### src/rtl/robot_cmd_arbiter.sv
// robot_cmd_arbiter: round-robin owner of a shared actuator command bus with a grant-to-done watchdog.
module robot_cmd_arbiter #(
  parameter int CMD_W   = 8,
  parameter int TIMEOUT = 255
) (
  input  logic               i_clk,
  input  logic               i_rst_n,
  input  logic [3:0]         i_req,
  input  logic [4*CMD_W-1:0] i_cmd,
  output logic [3:0]         o_gnt,
  output logic               o_act_valid,
  output logic [CMD_W-1:0]   o_act_cmd,
  input  logic               i_act_ready,
  input  logic               i_act_done,
  output logic               o_busy,
  output logic               o_fault,
  output logic [1:0]         o_fault_id,
  input  logic               i_clr_fault,
  output logic [15:0]        o_cmd_count
);
  localparam int TW = $clog2(TIMEOUT + 1);
  typedef enum logic [2:0] {IDLE, ISSUE, WAIT_DONE, RELEASE, FAULT} state_t;
  state_t        r_state, w_state_nxt;
  logic [TW-1:0] r_timer;
  logic [1:0]    r_rr_ptr, r_win, w_win, w_off;
  logic [3:0]    w_req_rot;
  logic          w_timeout;
  // rotate requests so bit 0 is the current round-robin head
  assign w_req_rot = 4'({i_req, i_req} >> r_rr_ptr);
  assign w_off     = w_req_rot[0] ? 2'd0 : w_req_rot[1] ? 2'd1 : w_req_rot[2] ? 2'd2 : 2'd3;
  assign w_win     = r_rr_ptr + w_off;
  // the watchdog trips on the edge where the timer would reach TIMEOUT
  assign w_timeout = (32'(r_timer) + 32'd1) == 32'(TIMEOUT);
  always_comb begin
    w_state_nxt = r_state;
    case (r_state)
      IDLE:      w_state_nxt = |i_req ? ISSUE : IDLE;
      ISSUE:     w_state_nxt = w_timeout ? FAULT : i_act_ready ? WAIT_DONE : ISSUE;
      WAIT_DONE: w_state_nxt = i_act_done ? RELEASE : w_timeout ? FAULT : WAIT_DONE;
      RELEASE:   w_state_nxt = IDLE;
      FAULT:     w_state_nxt = i_clr_fault ? IDLE : FAULT;
      default:   w_state_nxt = IDLE;
    endcase
  end
  always_ff @(posedge i_clk or negedge i_rst_n) begin
    if (!i_rst_n) r_state <= IDLE;
    else          r_state <= w_state_nxt;
  end
  always_ff @(posedge i_clk or negedge i_rst_n) begin
    if (!i_rst_n) begin
      o_gnt       <= '0;
      o_act_valid <= 1'b0;
      o_act_cmd   <= '0;
      o_busy      <= 1'b0;
      o_fault     <= 1'b0;
      o_fault_id  <= '0;
      o_cmd_count <= '0;
      r_rr_ptr    <= '0;
      r_win       <= '0;
      r_timer     <= '0;
    end else begin
      if (r_state == IDLE && |i_req) begin
        r_win       <= w_win;
        o_gnt       <= 4'b0001 << w_win;
        o_act_cmd   <= i_cmd[w_win*CMD_W +: CMD_W];
        o_act_valid <= 1'b1;
        o_busy      <= 1'b1;
        r_timer     <= '0;
      end
      if (r_state == ISSUE || r_state == WAIT_DONE) r_timer <= r_timer + TW'(1);
      if (r_state == ISSUE && w_state_nxt == WAIT_DONE) o_act_valid <= 1'b0;
      if (r_state != FAULT && w_state_nxt == FAULT) begin
        o_gnt       <= '0;
        o_act_valid <= 1'b0;
        o_fault     <= 1'b1;
        o_fault_id  <= r_win;
      end
      if (r_state == RELEASE) begin
        o_gnt       <= '0;
        o_busy      <= 1'b0;
        o_cmd_count <= o_cmd_count + 16'd1;
        r_rr_ptr    <= r_win + 2'd1;
      end
      if (r_state == FAULT && i_clr_fault) begin
        o_fault  <= 1'b0;
        o_busy   <= 1'b0;
        r_rr_ptr <= o_fault_id + 2'd1;
      end
    end
  end
endmodule

### config.mk
export PLATFORM = ihp-sg13g2
export DESIGN_NAME = robot_cmd_arbiter
export DESIGN_NICKNAME = d
export VERILOG_FILES = /design/src/rtl/robot_cmd_arbiter.sv
export SDC_FILE = /design/constraint.sdc
export NUM_CORES = 1
export LEC_CHECK = 0
export ABC_AREA = 0
export ABC_CLOCK_PERIOD_IN_PS = 1300
export BUFFER_PORTS_ARGS = -buffer_cell sg13g2_buf_2
export CORE_MARGIN = 30
export CORE_UTILIZATION = 50
export CTS_CLUSTER_DIAMETER = 120
export DETAILED_ROUTE_END_ITERATION = 12
export GPL_TIMING_DRIVEN = 1
export PLACE_DENSITY_LB_ADDON = 0.25
export SLEW_MARGIN = 20
export SYNTH_ARGS = -nofsm -noshare
export SYNTH_HDL_FRONTEND = slang
export SYNTH_SLANG_ARGS = --single-unit
### constraint.sdc
create_clock -name i_clk -period 1.3 [get_ports i_clk]
set_input_delay 0.065 -clock i_clk [delete_from_list [all_inputs] [get_ports i_clk]]
set_output_delay 0.065 -clock i_clk [all_outputs]
set_load 0.03 [all_outputs]
### ihp-sg13g2_excerpts/config.mk
# Excerpt of ihp-sg13g2/config.mk
# The design's config.mk overrides what is set with ?=.
export DONT_USE_CELLS += \
sg13g2_lgcp_1 \
sg13g2_sighold \
sg13g2_slgcp_1 \
sg13g2_dfrbp_2
export CORE_MARGIN ?= 17.5
export PLACE_DENSITY ?= 0.65
export MIN_ROUTING_LAYER    ?= Metal2
export MAX_ROUTING_LAYER    ?= Metal5
### ihp-sg13g2_excerpts/tech.lef
# Excerpt of ihp-sg13g2/lef/sg13g2_tech.lef
LAYER Metal1
  TYPE ROUTING ;
  DIRECTION HORIZONTAL ;
  PITCH 0.42 ;
  WIDTH 0.16 ;
END Metal1
LAYER Metal2
  TYPE ROUTING ;
  DIRECTION VERTICAL ;
  PITCH 0.48 ;
  WIDTH 0.20 ;
END Metal2
LAYER Metal3
  TYPE ROUTING ;
  DIRECTION HORIZONTAL ;
  PITCH 0.42 ;
  WIDTH 0.20 ;
END Metal3
LAYER Metal4
  TYPE ROUTING ;
  DIRECTION VERTICAL ;
  PITCH 0.48 ;
  WIDTH 0.20 ;
END Metal4
LAYER Metal5
  TYPE ROUTING ;
  DIRECTION HORIZONTAL ;
  PITCH 0.42 ;
  WIDTH 0.20 ;
END Metal5
# Excerpt of ihp-sg13g2/lef/sg13g2_stdcell.lef
SITE CoreSite
  CLASS CORE ;
  SIZE 0.48 BY 3.78 ;
END CoreSite
### ihp-sg13g2_excerpts/setRC.tcl
# Excerpt of ihp-sg13g2/setRC.tcl
# Resistance in kohm and capacitance in pF, per um of wire. Final timing uses extracted values instead.
set_layer_rc -layer Metal2 -resistance 2.53519E-03 -capacitance 1.69121E-04
set_layer_rc -layer Metal3 -resistance 1.54329E-03 -capacitance 1.82832E-04
set_layer_rc -layer Metal4 -resistance 6.31424E-04 -capacitance 1.66454E-04
set_layer_rc -layer Metal5 -resistance 6.84051E-04 -capacitance 8.57431E-05
set_wire_rc -signal -resistance 2.07259E-03 -capacitance 1.73072E-04
set_wire_rc -clock -resistance 2.48603E-03 -capacitance 1.44812E-04
### ihp-sg13g2_excerpts/cells.lib
/* An excerpt, not the whole library; the values are those that the flow read. It holds, for a
   selection of cell families, the type with the most instances after synthesis of the first run.
   Some cells of the worst setup path after synthesis of the first run are included. Delay tables
   are given for some arcs of that path, cut to the rows and columns near its slews and loads. Of an
   arc's conditions, only those that set its delay on the path are kept. Further tables are
   examples, with their first few index points only. Everything else is left out. */
/* ihp-sg13g2/lib/sg13g2_stdcell_typ_1p20V_25C.lib */
library (sg13g2_stdcell_typ_1p20V_25C) {
  delay_model : table_lookup;
  capacitive_load_unit (1,pf);
  leakage_power_unit : "1pW";
  time_unit : "1ns";
  voltage_unit : "1V";
  input_threshold_pct_fall : 50;
  input_threshold_pct_rise : 50;
  nom_temperature : 25;
  nom_voltage : 1.2;
  output_threshold_pct_fall : 50;
  output_threshold_pct_rise : 50;
  slew_lower_threshold_pct_fall : 20;
  slew_lower_threshold_pct_rise : 20;
  slew_upper_threshold_pct_fall : 80;
  slew_upper_threshold_pct_rise : 80;
  operating_conditions (sg13g2_stdcell_typ_1p20V_25C) {
    process : 1;
    temperature : 25;
    voltage : 1.2;
  }
  power_lut_template (POWER_7x7ds1) {
    variable_1 : input_transition_time;
    variable_2 : total_output_net_capacitance;
  }
  lu_table_template (TIMING_DELAY_7x7ds1) {
    variable_1 : input_net_transition;
    variable_2 : total_output_net_capacitance;
  }
  power_lut_template (passive_POWER_7x1ds1) {
    variable_1 : input_transition_time;
  }
  cell (sg13g2_buf_4) {
    area : 14.5152;
    pin (X) {
      direction : "output";
      function : "A";
      timing () {
        related_pin : "A";
        timing_sense : positive_unate;
        timing_type : combinational;
        cell_fall (TIMING_DELAY_7x7ds1) {
          index_1 ("0.0186, 0.0966, 0.174");
          index_2 ("0.001, 0.0936");
          values ( \
            "0.0624446, 0.126646", \
            "0.0998451, 0.165055", \
            "0.124525, 0.191821" \
          );
        }
      }
    }
    pin (A) {
      direction : "input";
      capacitance : 0.00370215;
    }
  }
  cell (sg13g2_dfrbpq_1) {
    area : 48.9888;
    cell_leakage_power : 510.516;
    pin (Q) {
      direction : "output";
      function : "IQ";
      timing () {
        related_pin : "CLK";
        timing_sense : non_unate;
        timing_type : rising_edge;
        cell_rise (TIMING_DELAY_7x7ds1) {
          index_1 ("0.0186, 0.0966, 0.174");
          index_2 ("0.001, 0.0234, 0.039");
          values ( \
            "0.156312, 0.221556, 0.264872", \
            "0.193883, 0.259702, 0.303134", \
            "0.219552, 0.28525, 0.328671" \
          );
        }
      }
    }
    pin (CLK) {
      direction : "input";
      capacitance : 0.00276968;
      internal_power () {
        rise_power (passive_POWER_7x1ds1) {
          index_1 ("0.0186, 0.0966");
          values ( \
            "0.0110468, 0.0106605" \
          );
        }
      }
    }
    pin (D) {
      direction : "input";
      capacitance : 0.00141962;
    }
    pin (RESET_B) {
      direction : "input";
      capacitance : 0.00508666;
    }
    ff (IQ,IQN) {
      clear : "RESET_B'";
      clocked_on : "CLK";
      next_state : "D";
    }
  }
  cell (sg13g2_inv_1) {
    area : 5.4432;
    cell_leakage_power : 63.0032;
    pin (Y) {
      direction : "output";
      function : "!(A)";
    }
    pin (A) {
      direction : "input";
      capacitance : 0.00286745;
    }
  }
  cell (sg13g2_nand2_1) {
    area : 7.2576;
    cell_leakage_power : 81.2456;
    pin (Y) {
      direction : "output";
      function : "!(A*B)";
      internal_power () {
        related_pin : "B";
        rise_power (POWER_7x7ds1) {
          index_1 ("0.0186, 0.0966, 0.174");
          index_2 ("0.001, 0.0234");
          values ( \
            "0.00191815, 0.00206323", \
            "0.00176814, 0.00192937", \
            "0.00188254, 0.00186873" \
          );
        }
      }
    }
    pin (A) {
      direction : "input";
      capacitance : 0.00288593;
    }
    pin (B) {
      direction : "input";
      capacitance : 0.00297812;
    }
  }
  cell (sg13g2_nand3b_1) {
    area : 12.7008;
    pin (Y) {
      direction : "output";
      function : "!(!A_N*B*C)";
      timing () {
        related_pin : "B";
        timing_sense : negative_unate;
        timing_type : combinational;
        cell_fall (TIMING_DELAY_7x7ds1) {
          index_1 ("0.0186, 0.0966");
          index_2 ("0.001, 0.0234");
          values ( \
            "0.0562315, 0.19242", \
            "0.0810279, 0.225939" \
          );
        }
      }
    }
    pin (A_N) {
      direction : "input";
      capacitance : 0.00222256;
    }
    pin (B) {
      direction : "input";
      capacitance : 0.00297309;
    }
    pin (C) {
      direction : "input";
      capacitance : 0.00298984;
    }
  }
  cell (sg13g2_nor2_1) {
    area : 7.2576;
    cell_leakage_power : 82.9235;
    pin (Y) {
      direction : "output";
      function : "!(A+B)";
    }
    pin (A) {
      direction : "input";
      capacitance : 0.00304068;
    }
    pin (B) {
      direction : "input";
      capacitance : 0.00291906;
    }
  }
  cell (sg13g2_nor4_2) {
    area : 21.7728;
    pin (Y) {
      direction : "output";
      function : "!(A+B+C+D)";
      timing () {
        related_pin : "C";
        timing_sense : negative_unate;
        timing_type : combinational;
        cell_rise (TIMING_DELAY_7x7ds1) {
          index_1 ("0.0186, 0.0966");
          index_2 ("0.001, 0.0468");
          values ( \
            "0.0914896, 0.366506", \
            "0.115165, 0.392629" \
          );
        }
      }
    }
    pin (A) {
      direction : "input";
      capacitance : 0.00575888;
    }
    pin (B) {
      direction : "input";
      capacitance : 0.00571716;
    }
    pin (C) {
      direction : "input";
      capacitance : 0.00567206;
    }
    pin (D) {
      direction : "input";
      capacitance : 0.00553397;
    }
  }
  cell (sg13g2_o21ai_1) {
    area : 9.072;
    cell_leakage_power : 126.64;
    pin (Y) {
      direction : "output";
      function : "!((A1+A2)*B1)";
    }
    pin (A1) {
      direction : "input";
      capacitance : 0.00337155;
    }
    pin (A2) {
      direction : "input";
      capacitance : 0.0033406;
    }
    pin (B1) {
      direction : "input";
      capacitance : 0.00320963;
    }
  }
  cell (sg13g2_xor2_1) {
    area : 14.5152;
    pin (X) {
      direction : "output";
      function : "(A^B)";
      timing () {
        related_pin : "B";
        timing_sense : positive_unate;
        timing_type : combinational;
        when : "!A";
        cell_rise (TIMING_DELAY_7x7ds1) {
          index_1 ("0.0186, 0.0966");
          index_2 ("0.001, 0.0234");
          values ( \
            "0.0748588, 0.203347", \
            "0.106176, 0.236836" \
          );
        }
      }
    }
    pin (A) {
      direction : "input";
      capacitance : 0.00574527;
    }
    pin (B) {
      direction : "input";
      capacitance : 0.00513561;
    }
  }
}
* Use of the excerpt's cells after synthesis of the first run
** Cells by type
- dfrbpq_1 :: number 48, area of all instances 2351.5 sq um
- nand2_1 :: number 34, area of all instances 246.8 sq um
- inv_1 :: number 32, area of all instances 174.2 sq um
- o21ai_1 :: number 23, area of all instances 208.7 sq um
- nor2_1 :: number 20, area of all instances 145.2 sq um
- xor2_1 :: number 6, area of all instances 87.1 sq um
- nand3b_1 :: number 3, area of all instances 38.1 sq um
- nor4_2 :: number 1, area of all instances 21.8 sq um
- buf_4 :: number 1, area of all instances 14.5 sq um
- other types (19) :: number 180, area of all instances 1913.9 sq um
- all cells :: number 348, area of all instances 5201.6 sq um

* Worst setup path after synthesis of the first run, arc by arc
OpenSTA, ideal clock, no wires.
** Start of the path
- Path kind :: reg-to-reg
- Clock arrival at the launching flip-flop :: 0.0000 ns
** Arcs
- dfrbpq_1 :: pins CLK->Q, edges rise->rise, input slew 0.0000 ns, load capacitance 0.0173 pF, arc delay 0.1948 ns
- buf_16 :: pins A->X, edges rise->rise, input slew 0.0798 ns, load capacitance 0.0262 pF, arc delay 0.0906 ns
- nand3b_1 :: pins B->Y, edges rise->fall, input slew 0.0234 ns, load capacitance 0.0036 pF, arc delay 0.0733 ns
- buf_4 :: pins A->X, edges fall->fall, input slew 0.0579 ns, load capacitance 0.0281 pF, arc delay 0.1002 ns
- nor4_2 :: pins C->Y, edges fall->rise, input slew 0.0372 ns, load capacitance 0.0196 pF, arc delay 0.2092 ns
- nand4_1 :: pins D->Y, edges rise->fall, input slew 0.2295 ns, load capacitance 0.0110 pF, arc delay 0.2214 ns
- nor2_1 :: pins A->Y, edges fall->rise, input slew 0.1769 ns, load capacitance 0.0052 pF, arc delay 0.1076 ns
- xor2_1 :: pins B->X, edges rise->rise, input slew 0.0786 ns, load capacitance 0.0014 pF, arc delay 0.1013 ns
** At the end point
- Data arrival time :: 1.0985 ns
- Data required time :: 1.1736 ns
- Setup slack :: 0.0750 ns

==> results list, run 1 <==
* Maximum level of the CTS H-tree: 3
- Counting the buffers created by CTS gives 9.
* Routed Metal3 length: 5.24 mm
- Vias in the first global route: 2,749
* Number of violations of the max-capacitance limit: 0
* Drt wl/cell: 25.5 µm
* Routed wire length: 11.6 mm
* Number of gates on the worst path with buffers counted: 7
* Unrepaired setup endpoints after global routing: true
- Metal2 routed wirelength after detailed routing: 6.03 mm
- The clock network accounts for 10.0% of the total power.
- Buffers plus inverters on the worst setup path: 2
- Remaining DRCs: 0
* Gate power share: 38.4%
- Type of the worst setup path: reg2reg
* Most frequent cell on the critical path: sg13g2_nand4_1
- Cell chain of the critical path: buf_1 -> nand2b_1 -> nand3b_1 -> buf_2 -> nand4_1 -> nand4_1 -> a22oi_1
- Post-layout nets: 498
* Setup violators final: 0
- CTS Buffer Depth: 2
- In this run, the number of DRC markers left after iteration 0 of detailed routing was 162.
- TritonCTS sink count: 48
- Internal power comes to 3.71 mW.
- In this run the core area contains 26 standard-cell rows.
- In this run the power density over the cells is 888 mW/mm².
* Startpoint Class: flip-flop
- Type of the most critical hold path: in2async
* Hold buffer count at cts: 0
- The congestion estimate from routability-driven global placement came to 0.537.
- For this design, the slowest cell found on the critical path is sg13g2_dfrbpq_2.
- Final-layout setup total negative slack: 0 ns
- In this run the worst path has a maximum fanout of 8.
- The later pin in the worst-skew pair is clocked with a latency of 0.23 ns.
* Core occupancy in the finished layout: 61.8%
- Largest delay contributor family on the critical path: simple AND/OR/NAND/NOR gates
* Total global routing track utilization: 5.97%
- Slack of the critical path: 0.0751 ns
* Initial antenna violation count: 0
* Die Height: 162 µm
* Switching power total: 1.78 mW
- At the pin with the least slew margin, the transition time is 0.287 ns.
* Data required time of the worst path: 1.39 ns
* Part of the Yosys area used for sequential elements: 45.2%
- For this block, the via count after detailed routing is 2,790.
- Overflow after GRT: 0
* Number of register bits inferred by synthesis: 48
- The first global-routing pass estimated 17.7 mm of wire.
- After technology mapping, the gate count stands at 348.
- The run finished with clean final reports.
* Worst reg2reg startpoint: r_rr_ptr[1]
- Synth cell types: 28
- Normalized max-slew margin: 88.6%
- Reg2Reg Setup Slack: 0.08 ns
- Well Taps: 0
- The root buffer cell chosen for the clock tree is sg13g2_buf_4.
* Setup Skew: 0.00745 ns
- The number of endpoints with negative hold slack in the final report was 0.
- Clock transition at path regs: 0.04 ns
* Width of the chip: 162 µm
* Maximum achievable frequency: 0.816 GHz
* Dominant synthesized flop cell: sg13g2_dfrbpq_1
* Critical Path Sink Type: flip-flop
- Initial standard-cell utilization of the core: 52.0%
* Core region area: 0.0100 mm²
- The wire-length estimate of the detail-placed layout is 9.55 mm.
- Number of antenna repair diodes: 0
- Number of max-fanout violations in the final report: 0
- The worst path needs 1.22 ns of the cycle, external delays included.
- Final hold analysis gives a worst-case slack of 0.0767 ns.
- Total of warnings raised by yosys: 1
- Count of final max-slew check failures: 0
- R2r endpoint: o_act_cmd[4]
- Before CTS, the worst setup slack after placement is -0.0177 ns.
- The cell area that synthesis handed to floorplanning was 0.00520 mm².
- Avg Cell Area, Syn: 14.9 µm²
- Cells with a size suffix above 1 make up 21.5% of the layout.
- Sw Ratio: 32.5%
- Ports: 74
* Largest net degree at the start of global routing: 9
- The die covers 0.0262 mm².
- Layout-stage area growth over the synthesis result: 18.8%
- Drt first pass iters: 4
* Post-Syn Nets: 389
- In the finished design, the share of the clock period the worst path needs comes to 94.2%.
* Count of input and output buffers: 73
- The count of nets left with antenna violations once routing finished came out at 0.
- Depth of the most critical reg-to-reg path: 7
* TritonCTS clock tree: done
- VDD sags by at most 9150 µV.
- Sum of Metal4 wire segment lengths after detailed routing: 347 µm
* Detail-routed via count per cell: 6.13
* Register share of total power: 51.6%
- Largest stage delay, worst path: 0.23 ns
- Static Leak: 269 nW
* Critical path data arrival time: 1.32 ns
power groups by stage:
stage | sequential (mW) | combinational (mW) | clock, mW
2_1_floorplan | 3.03 | 1.20 | 0
5_1_grt | 2.87 | 2.31 | 0.613
3_5_place_dp | 2.85 | 2.05 | 0
4_1_cts | 2.83 | 2.08 | 0.568
6_report | 2.83 | 2.11 | 0.551
3_3_place_gp | 2.84 | 2.00 | 0
sequential cells by signal, summed over array words and instances (netlist names), 2 cells and up:
signal,cells
o_gnt,4
o_act_cmd,8
o_fault_id,2
o_cmd_count,16
r_timer,8
r_win,2
r_state,3
r_rr_ptr,2
layout make-up:
cell class,instances,area (µm²)
Clock buffer,9,131
Fill cell,538,3820
Inverter,32,174
Multi-Input combinational cell,245,2470
Sequential cell,48,2360
Timing Repair Buffer,121,1050
synth_stat cells (9+ instances only):
cell type | number | share of area (%)
sg13g2_or2_1 | 10 | 1.7
sg13g2_a21oi_1 | 18 | 3.1
sg13g2_and3_1 | 12 | 2.9
sg13g2_dfrbpq_1 | 48 | 45
sg13g2_nand3_1 | 9 | 1.6
sg13g2_buf_1 | 15 | 2.1
sg13g2_nor2_1 | 20 | 2.8
sg13g2_inv_1 | 32 | 3.3
sg13g2_nor2b_1 | 10 | 1.7
sg13g2_nand4_1 | 18 | 3.8
sg13g2_nor4_1 | 14 | 2.9
sg13g2_nand2_1 | 34 | 4.7
sg13g2_nor3_1 | 16 | 2.8
sg13g2_xnor2_1 | 12 | 3.3
sg13g2_a21o_1 | 13 | 3.2
sg13g2_o21ai_1 | 23 | 4.0
kinds of logic after synthesis:
logic type / after synthesis / share of synthesized area [%]
xor gates and xnor gates: 18 / 5.02
AOI/OAI and AO/OA: 64 / 12.6
muxes: 2 / 0.698
and+or+nand+nor: 161 / 28.6
buffers and inverters: 55 / 7.92
DFF: 48 / 45.2
cells in the final DEF, fill, tap and decap left out, drive strengths merged:
| cell type | instances |
|---|---|
| nand2b | 8 |
| inv | 32 |
| a21oi | 18 |
| or2 | 10 |
| a22oi | 8 |
| mux2 | 2 |
| nor3 | 16 |
| nand2 | 34 |
| nand3 | 9 |
| a221oi | 2 |
| xor2 | 6 |
| nand3b | 3 |
| nor2 | 20 |
| a21o | 13 |
| dfrbpq | 48 |
| nor4 | 15 |
| o21ai | 23 |
| buf | 130 |
| nor2b | 10 |
| and3 | 12 |
| nand4 | 18 |
| xnor2 | 12 |
| and2 | 6 |
routing by layer:
layer	up-vias	share of wire, %	GRT usage [%]
Metal4	0	3.0	0
Metal3	68	45	9.35
Metal5	-	0	0
Metal1	1446	-	-
Metal2	1276	52	15.1
through the flow:
step                      instance area (µm²)  power (mW)  cells
final                                    6180        5.49    455
after global routing                     6180        5.80    455
after CTS                                6110        5.47    451
after detailed placement                 5960        4.90    441
after global placement                   5960        4.83    441
after floorplan                          5200        4.22    348
timing repair:
action	CTS	global route
setup buffers	1	4
gates resized for setup	1	8
setup endpoints to repair	2	12
pin swaps	0	2
how the worst max path moves through the flow:
stage,from,to,slack (ns)
5_1_grt,r_rr_ptr[1],o_act_cmd[7],-0.002
4_1_cts,r_rr_ptr[1],o_act_cmd[4],0.005
6_report,r_rr_ptr[1],o_act_cmd[4],0.08
2_1_floorplan,r_state[0],o_cmd_count[10],0.08
3_5_place_dp,r_rr_ptr[1],o_act_cmd[4],-0.02
3_3_place_gp,r_state[0],o_act_cmd[4],0.03
Note: power is estimated with default switching activity, not from simulation.
==> inputs of run 2 (changes only) <==
--- a/config.mk
+++ b/config.mk
@@ -6,10 +6,10 @@
 export NUM_CORES = 1
 export LEC_CHECK = 0
 export ABC_AREA = 0
-export ABC_CLOCK_PERIOD_IN_PS = 1300
+export ABC_CLOCK_PERIOD_IN_PS = 1400
 export BUFFER_PORTS_ARGS = -buffer_cell sg13g2_buf_2
 export CORE_MARGIN = 30
-export CORE_UTILIZATION = 50
+export CORE_UTILIZATION = 55
 export CTS_CLUSTER_DIAMETER = 120
 export DETAILED_ROUTE_END_ITERATION = 12
 export GPL_TIMING_DRIVEN = 1
==> constraint.sdc (replaced) <==
create_clock -name i_clk -period 1.4 [get_ports i_clk]
set_input_delay 0.07 -clock i_clk [delete_from_list [all_inputs] [get_ports i_clk]]
set_output_delay 0.07 -clock i_clk [all_outputs]
set_load 0.03 [all_outputs]
==> run 2 against run 1 <==
Count of clock-buffer cells in the layout did not move. Sequential share of layout area increased by 0.73 points. Flip-flop and latch count stayed put. Non-clock buffer count down 8. Routed wire length shrank 2.0%. Critical endpoint is now o_act_cmd[7].
==> results list, run 2 (same netlist as run 1, synthesis figures left out) <==
- Result of the run: completed
- The worst setup path is captured at a flip-flop.
- The starting utilization of the core area was 56.8% (+4.8 points).
* Largest register FFs: 16 (unchanged)
* Critical path data arrival time: 1.39 ns (+0.07 ns)
- Post-Place Setup Slack: 0.128 ns (+0.146 ns)
* Normalized max-slew margin: 88.5% (about the same)
* Number of violations of the max-capacitance limit: 0 (unchanged)
- PnR Total Power: 4.99 mW (-9.1%)
- Setup Skew: 0.00706 ns (-0.000388 ns)
- Vias: 2,679 (-4.0%)
* Worst setup path startpoint: r_rr_ptr[1]
- The portion of the clock cycle consumed by the worst path in the final layout was 91.6% (-2.6 points).
* Wire length of the first global-routing pass: 17.4 mm (-1.9%)
* Commonest cells after routing, fill and taps aside: 78 x sg13g2_buf_2, 48 x sg13g2_dfrbpq_1, 35 x sg13g2_buf_1
- Registers with the highest flip-flop counts: o_cmd_count: 16 flops, o_act_cmd: 8 flops, r_timer: 8 flops
* Number of max-fanout violations in the final report: 0 (unchanged)
* Post-route ant nets: 0 (unchanged)
- Die Height: 157 µm (-2.9%)
- Tmin final: 1.28 ns (+0.0577 ns)
* Largest net degree at the start of global routing: 9 (unchanged)
- The setup TNS is 0 ns (unchanged).
- Maximum achievable frequency: 0.780 GHz (-4.5%)
* Routed wire length: 11.4 mm (-2.0%)
- Reg2Reg Setup Slack: 0.12 ns (+0.04 ns)
- The average routed wire per standard cell came to 25.5 µm (-0.29%).
* Setup violators final: 0 (unchanged)
- The I/O pin count was 74 (unchanged).
- Data required time of the worst path: 1.51 ns (+0.12 ns)
- The final estimated routing congestion in global placement is 0.497 (-7.5%).
- Top register by number of flip-flops: o_cmd_count
* Cell area after layout: 0.00606 mm² (-2.0%)
* Initial antenna violation count: 0 (unchanged)
- Overflow after GRT: 0 (unchanged)
* Depth of the most critical reg-to-reg path: 7 (unchanged)
- The number of endpoints with negative hold slack in the final report was 0 (unchanged).
* R2r endpoint: o_act_cmd[7]
* Total global routing track utilization: 6.30% (+0.33 points)
- The share of the core filled with cells in the final layout was 66.1% (+4.3 points).
- Leaving out fill and tap cells, the most frequent cell in the layout is sg13g2_buf_2.
- The cell row count came to 25 (-3.8%).
- Count of input and output buffers: 73 (unchanged)
* Well Taps: 0 (unchanged)
* Remaining DRCs: 0 (unchanged)
- CTS Buffer Depth: 2 (unchanged)
* Type of the most critical hold path: in2reg
- Clock transition at path regs: 0.05 ns (about the same)
* Static Leak: 221 nW (-18%)
- Hold buffer count at cts: 0 (unchanged)
* Post-placement cell area: 0.00591 mm² (-0.91%)
* Hold Worst Slack: 0.0707 ns (-0.00595 ns)
- Post-DP HPWL: 9.46 mm (-0.97%)
- Vias in the first global route: 2,675 (-2.7%)
- DIE AREA: 0.0247 mm² (-5.8%)
- Dpl cells: 436 (-1.1%)
- TritonCTS built the clock tree.
- Number of DRC markers in iteration 0: 215 (+33%)
- Startpoint Class: flip-flop
- The cell area power density is 824 mW/mm² (-7.2%).
* Slew at the pin closest to its max-slew limit: 0.288 ns (+0.00133 ns)
- The post-route worst setup slack is 0.117 ns (+0.0423 ns).
- The non-filler instance count after layout is 447 (-1.8%).
* Core region area: 0.00916 mm² (-8.4%)
- Unrepaired setup endpoints after global routing: false
- Drt first pass iters: 6 (+2)
- The number of fill cells in the layout came to 481 (-11%).
* TritonCTS sink count: 48 (unchanged)
- The post-layout net count came to 490 (-1.6%).
* Number of buffers added by the clock tree synthesis step: 9 (unchanged)
- Share of post-route cells with drive strength above 1: 19.7% (-1.9 points)
* Type of the worst setup path: reg2reg
- The die width came to 157 µm (-2.9%).
* Worst ir drop on vdd: 6520 µV (-29%)
* Worst reg2reg startpoint: r_rr_ptr[1]
- Following the worst setup path forward leads to its endpoint at o_act_cmd[7].
- The area growth from synthesis to layout is 16.4%.
- Maximum fanout encountered on the critical timing path: 8 (unchanged)
- The per-cell via count in the routed design is 5.99 (-2.3%).
* Number of antenna repair diodes: 0 (unchanged)
* Clock Tree Root: sg13g2_buf_4
* Count of final max-slew check failures: 0 (unchanged)
- Maximum level of the CTS H-tree: 3 (unchanged)
- The clock latency on the worst-skew pair was 0.23 ns (about the same).
[run 2: cell count changes in the layout (fill, tap and decap cells not counted), sizes merged]
cell / previous run / this run
buf: 130 / 122
[run 2: area by class of cell]
type | count | area (µm²) | area share [%]
multi-input cells | 245 | 2440 | 40.3
repair buffers | 113 | 962 | 15.9
flip-flops and latches | 48 | 2350 | 38.8
clock buffers | 9 | 131 | 2.16
inverters | 32 | 174 | 2.88
[run 2: power by group]
part | internal, mW | switching [mW]
combinational | 0.727 | 1.13
sequential | 2.40 | 0.201
clock | 0.237 | 0.289
[run 2: what timing repair did]
action,CTS,global route
resized for setup,0,1
endpoints found under the setup margin,0,1
setup buffers,0,2
[run 2: critical path: stages (launching register included)]
cell and delay (ns):
sg13g2_dfrbpq_1 0.24, sg13g2_buf_1 0.15, sg13g2_nor2_1 0.07, sg13g2_a221oi_1 0.17, sg13g2_buf_1 0.19, sg13g2_nor3_1 0.07, sg13g2_nor4_1 0.20, sg13g2_a22oi_1 0.09
[run 2: worst min path at each step]
| stage | from | end | slack [ns] | depth (start not counted) |
|---|---|---|---|---|
| after floorplan | i_rst_n | o_act_cmd[0] | 0.17 | 0 |
| after global placement | o_cmd_count[15] | o_cmd_count[15] | 0.27 | 1 |
| after detailed placement | o_cmd_count[9] | o_cmd_count[9] | 0.28 | 1 |
| after CTS | i_clr_fault | r_state[2] | 0.06 | 3 |
| after global routing | i_clr_fault | r_state[2] | 0.05 | 3 |
| final | i_clr_fault | r_state[2] | 0.07 | 3 |
[run 2: per-layer routing]
metal	vias up	global-route usage [%]	wire, µm
Metal1	1431	-	-
Metal3	49	9.45	4930
Metal4	0	0	192
Metal5	-	0	0
Metal2	1199	16.5	6260
==> inputs of run 3 (changes only) <==
--- a/config.mk
+++ b/config.mk
@@ -9,9 +9,10 @@
 export ABC_CLOCK_PERIOD_IN_PS = 1400
 export BUFFER_PORTS_ARGS = -buffer_cell sg13g2_buf_2
 export CORE_MARGIN = 30
-export CORE_UTILIZATION = 55
+export CORE_UTILIZATION = 48
 export CTS_CLUSTER_DIAMETER = 120
 export DETAILED_ROUTE_END_ITERATION = 12
+export GPL_ROUTABILITY_DRIVEN = 0
 export GPL_TIMING_DRIVEN = 1
 export PLACE_DENSITY_LB_ADDON = 0.25
 export SLEW_MARGIN = 20
==> run 3 against run 2 <==
Sequential power is essentially flat. Clock skew grew 0.0038 ns. Flip-flop and latch count stayed put. Critical path type unchanged. Critical endpoint is now o_act_cmd[6]. Largest cell class unchanged. Highest routed layer unchanged.
==> results list, run 3 (same netlist as run 1, synthesis figures left out) <==
- The count of vias placed by the detailed router was 2,684 (+0.19%).
- The initial detailed-routing violation count was 162 (-25%).
- Commonest cells after routing, fill and taps aside: 76 x sg13g2_buf_2, 48 x sg13g2_dfrbpq_1, 39 x sg13g2_buf_1
* Setup repair bufs after CTS: 0 (unchanged)
- TritonCTS built the clock tree.
- Among the stages of the critical path, the cell type that occurs most often is sg13g2_buf_1.
* Largest register FFs: 16 (unchanged)
- Buffers plus inverters on the worst setup path: 3 (+1)
- The HPWL after detailed placement is 9.28 mm (-1.9%).
- Core region area: 0.0106 mm² (+15%)
* Part of the cycle the worst path needs: 95.0% (+3.4 points)
* Largest stage delay, worst path: 0.25 ns (about the same)
- STA classifies the critical path endpoint as a flip-flop.
* Number of hold violations in the final report: 0 (unchanged)
* Initial antenna violation count: 0 (unchanged)
* Startpoint Class: flip-flop
* Clock Tree Root: sg13g2_buf_4
- Setup violators final: 0 (unchanged)
* Worst hold start: i_clr_fault
- The number of clock buffers inserted by TritonCTS was 9 (unchanged).
* Number of violations of the max-capacitance limit: 0 (unchanged)
* Drt wl/cell: 25.7 µm (+0.83%)
- The library cell used most frequently in the layout, excluding fill and tap cells, is sg13g2_buf_2.
- Slew at the pin closest to its max-slew limit: 0.337 ns (+0.0495 ns)
- The setup clock skew after layout came to 0.0109 ns (+0.00384 ns).
- The count of antenna diodes in the layout is 0 (unchanged).
- In this run the critical register-to-register path is launched from r_rr_ptr[1].
- The sum of routed wire length over all layers was 11.6 mm (+1.7%).
- The clock net sink count is 48 (unchanged).
* Initial standard-cell utilization of the core: 49.2% (-7.6 points)
- The critical path data required time was 1.50 ns (about the same).
- Detail-routed via count per cell: 5.95 (-0.70%)
* Result of the run: completed
- The placed instance count is 441 (+1.1%).
- Setup repair after global routing left no endpoint under its margin.
* Max stage delay cell, worst path: sg13g2_dfrbpq_1
- Type of the most critical hold path: in2reg
- Count of final max-slew check failures: 0 (unchanged)
* Post-placement cell area: 0.00596 mm² (+0.89%)
* Top register by number of flip-flops: o_cmd_count
* Wire length of the first global-routing pass: 17.2 mm (-1.1%)
- The number of max-fanout violations in the final report came to 0 (unchanged).
- Clock latency on the worst-skew pair: 0.24 ns (about the same)
* Maximum achievable frequency: 0.752 GHz (-3.5%)
- Count of input and output buffers: 73 (unchanged)
- The number of well-tap cells placed is 0 (unchanged).
- The cell area power density is 826 mW/mm² (+0.25%).
- Width of the chip: 164 µm (+4.4%)
- Maximum level of the CTS H-tree: 3 (unchanged)
- Non-filler cells, final: 451 (+0.89%)
- DIE AREA: 0.0269 mm² (+8.9%)
- The clock-pin slew reported for the worst setup and hold paths after clock tree synthesis came to 0.05 ns (about the same).
- Maximum fanout encountered on the critical timing path: 8 (unchanged)
- Post-layout nets: 494 (+0.82%)
- Walking the worst path, the cells encountered are buf_1 -> and2_1 -> a221oi_1 -> buf_1 -> buf_1 -> nor3_1 -> nor4_2 -> a22oi_1.
- Cell area after layout: 0.00615 mm² (+1.5%)
* Type of the worst setup path: reg2reg
- The reported leakage power is 306 nW (+38%).
- Tmin final: 1.33 ns (+0.0472 ns)
- Drt first pass iters: 4 (-2)
- The remaining number of nets flagged by the antenna check after routing came to 0 (unchanged).
- Total global routing track utilization: 5.79% (-0.50 points)
- The share of the core filled with cells in the final layout came to 58.1% (-8.0 points).
- Overflow after GRT: 0 (unchanged)
- The maximum number of pins on one net before global-route repair came to 9 (unchanged).
- The maximum vdd drop is 9050 µV (+39%).
- Critical path data arrival time: 1.43 ns (+0.04 ns)
* Largest delay contributor family on the critical path: buffers and inverters
- The cell row count is 27 (+8.0%).
* Registers with the highest flip-flop counts: o_cmd_count: 16 flops, o_act_cmd: 8 flops, r_timer: 8 flops
- Normalized max-slew margin: 86.5% (-2.0 points)
- Remaining DRCs: 0 (unchanged)
- The via count of the first global-routing pass was 2,620 (-2.1%).
* Layout-stage area growth over the synthesis result: 18.2%
* Ports: 74 (unchanged)
* Worst setup path startpoint: r_rr_ptr[1]
- The fraction of final layout cells with drive strength greater than 1 was 20.4% (+0.71 points).
- The deepest clock path buffer count was 2 (unchanged).
- The vertical die dimension came to 164 µm (+4.4%).
[run 3: cell count changes in the layout (fill, tap and decap cells not counted)]
cell                  change
sg13g2_nand2b_2           +1
sg13g2_dlygate4sd3_1      +1
sg13g2_nor2_1             -1
sg13g2_buf_2              -2
sg13g2_buf_1              +4
sg13g2_nor2_2             +1
sg13g2_nand2b_1           -1
sg13g2_nor4_1             -3
sg13g2_buf_8              +1
sg13g2_nor4_2             +3
[run 3: per-layer routing]
metal	part of all wire (%)	wire length [µm]	track usage (%)	up-vias
Metal1	-	-	-	1432
Metal5	0	0	0	-
Metal2	54	6210	15.0	1201
Metal4	1.9	218	0.0339	0
Metal3	44	5140	8.82	51
[run 3: repair_timing]
action	4_1_cts	5_1_grt
setup endpoints to repair	1	4
hold buffers	0	1
gates resized for setup	1	4
hold endpoints to repair	0	1
[run 3: report_power, final]
part | total [mW] | switching, mW | internal, mW
clock network | 0.536 | 0.300 | 0.237
registers | 2.60 | 0.200 | 2.40
logic | 1.94 | 1.17 | 0.772
[run 3: worst paths after layout]
path                                    to  slack (ns)  cells past startpoint
hold / removal                  r_state[2]        0.07                      3
min in group asynchronous       r_timer[6]        0.38                      2
setup / recovery              o_act_cmd[6]        0.07                      8
max in group asynchronous         r_win[1]        0.57                      4
hold reg to reg            o_cmd_count[15]        0.28                      1
setup reg to reg              o_act_cmd[6]        0.07                      8
[run 3: cell type report]
| cell class | instances | area, µm² |
|---|---|---|
| repair buffers | 117 | 1010 |
| multi-input cells | 245 | 2480 |
| flip-flops and latches | 48 | 2350 |
| inverters | 32 | 174 |
| clock buffers | 9 | 131 |
| fillers | 589 | 4430 |
[run 3: stage by stage]
| step | TNS (ns) | setup WS [ns] | total power [mW] | hold slack [ns] |
|---|---|---|---|---|
| after floorplan | 0 | 0.175 | 3.92 | 0.167 |
| after detailed placement | -0.00469 | -0.00469 | 4.53 | 0.246 |
| after CTS | 0 | 0.0225 | 5.08 | 0.00101 |
| after global placement | 0 | 0.00425 | 4.49 | 0.247 |
| final | 0 | 0.0703 | 5.08 | 0.0710 |
| after global routing | 0 | 0.0150 | 5.36 | 0.0514 |
[run 3: worst min-delay path: stages]
cell and delay [ns]:
sg13g2_buf_2 0.06, sg13g2_nor4_1 0.04, sg13g2_or2_1 0.10
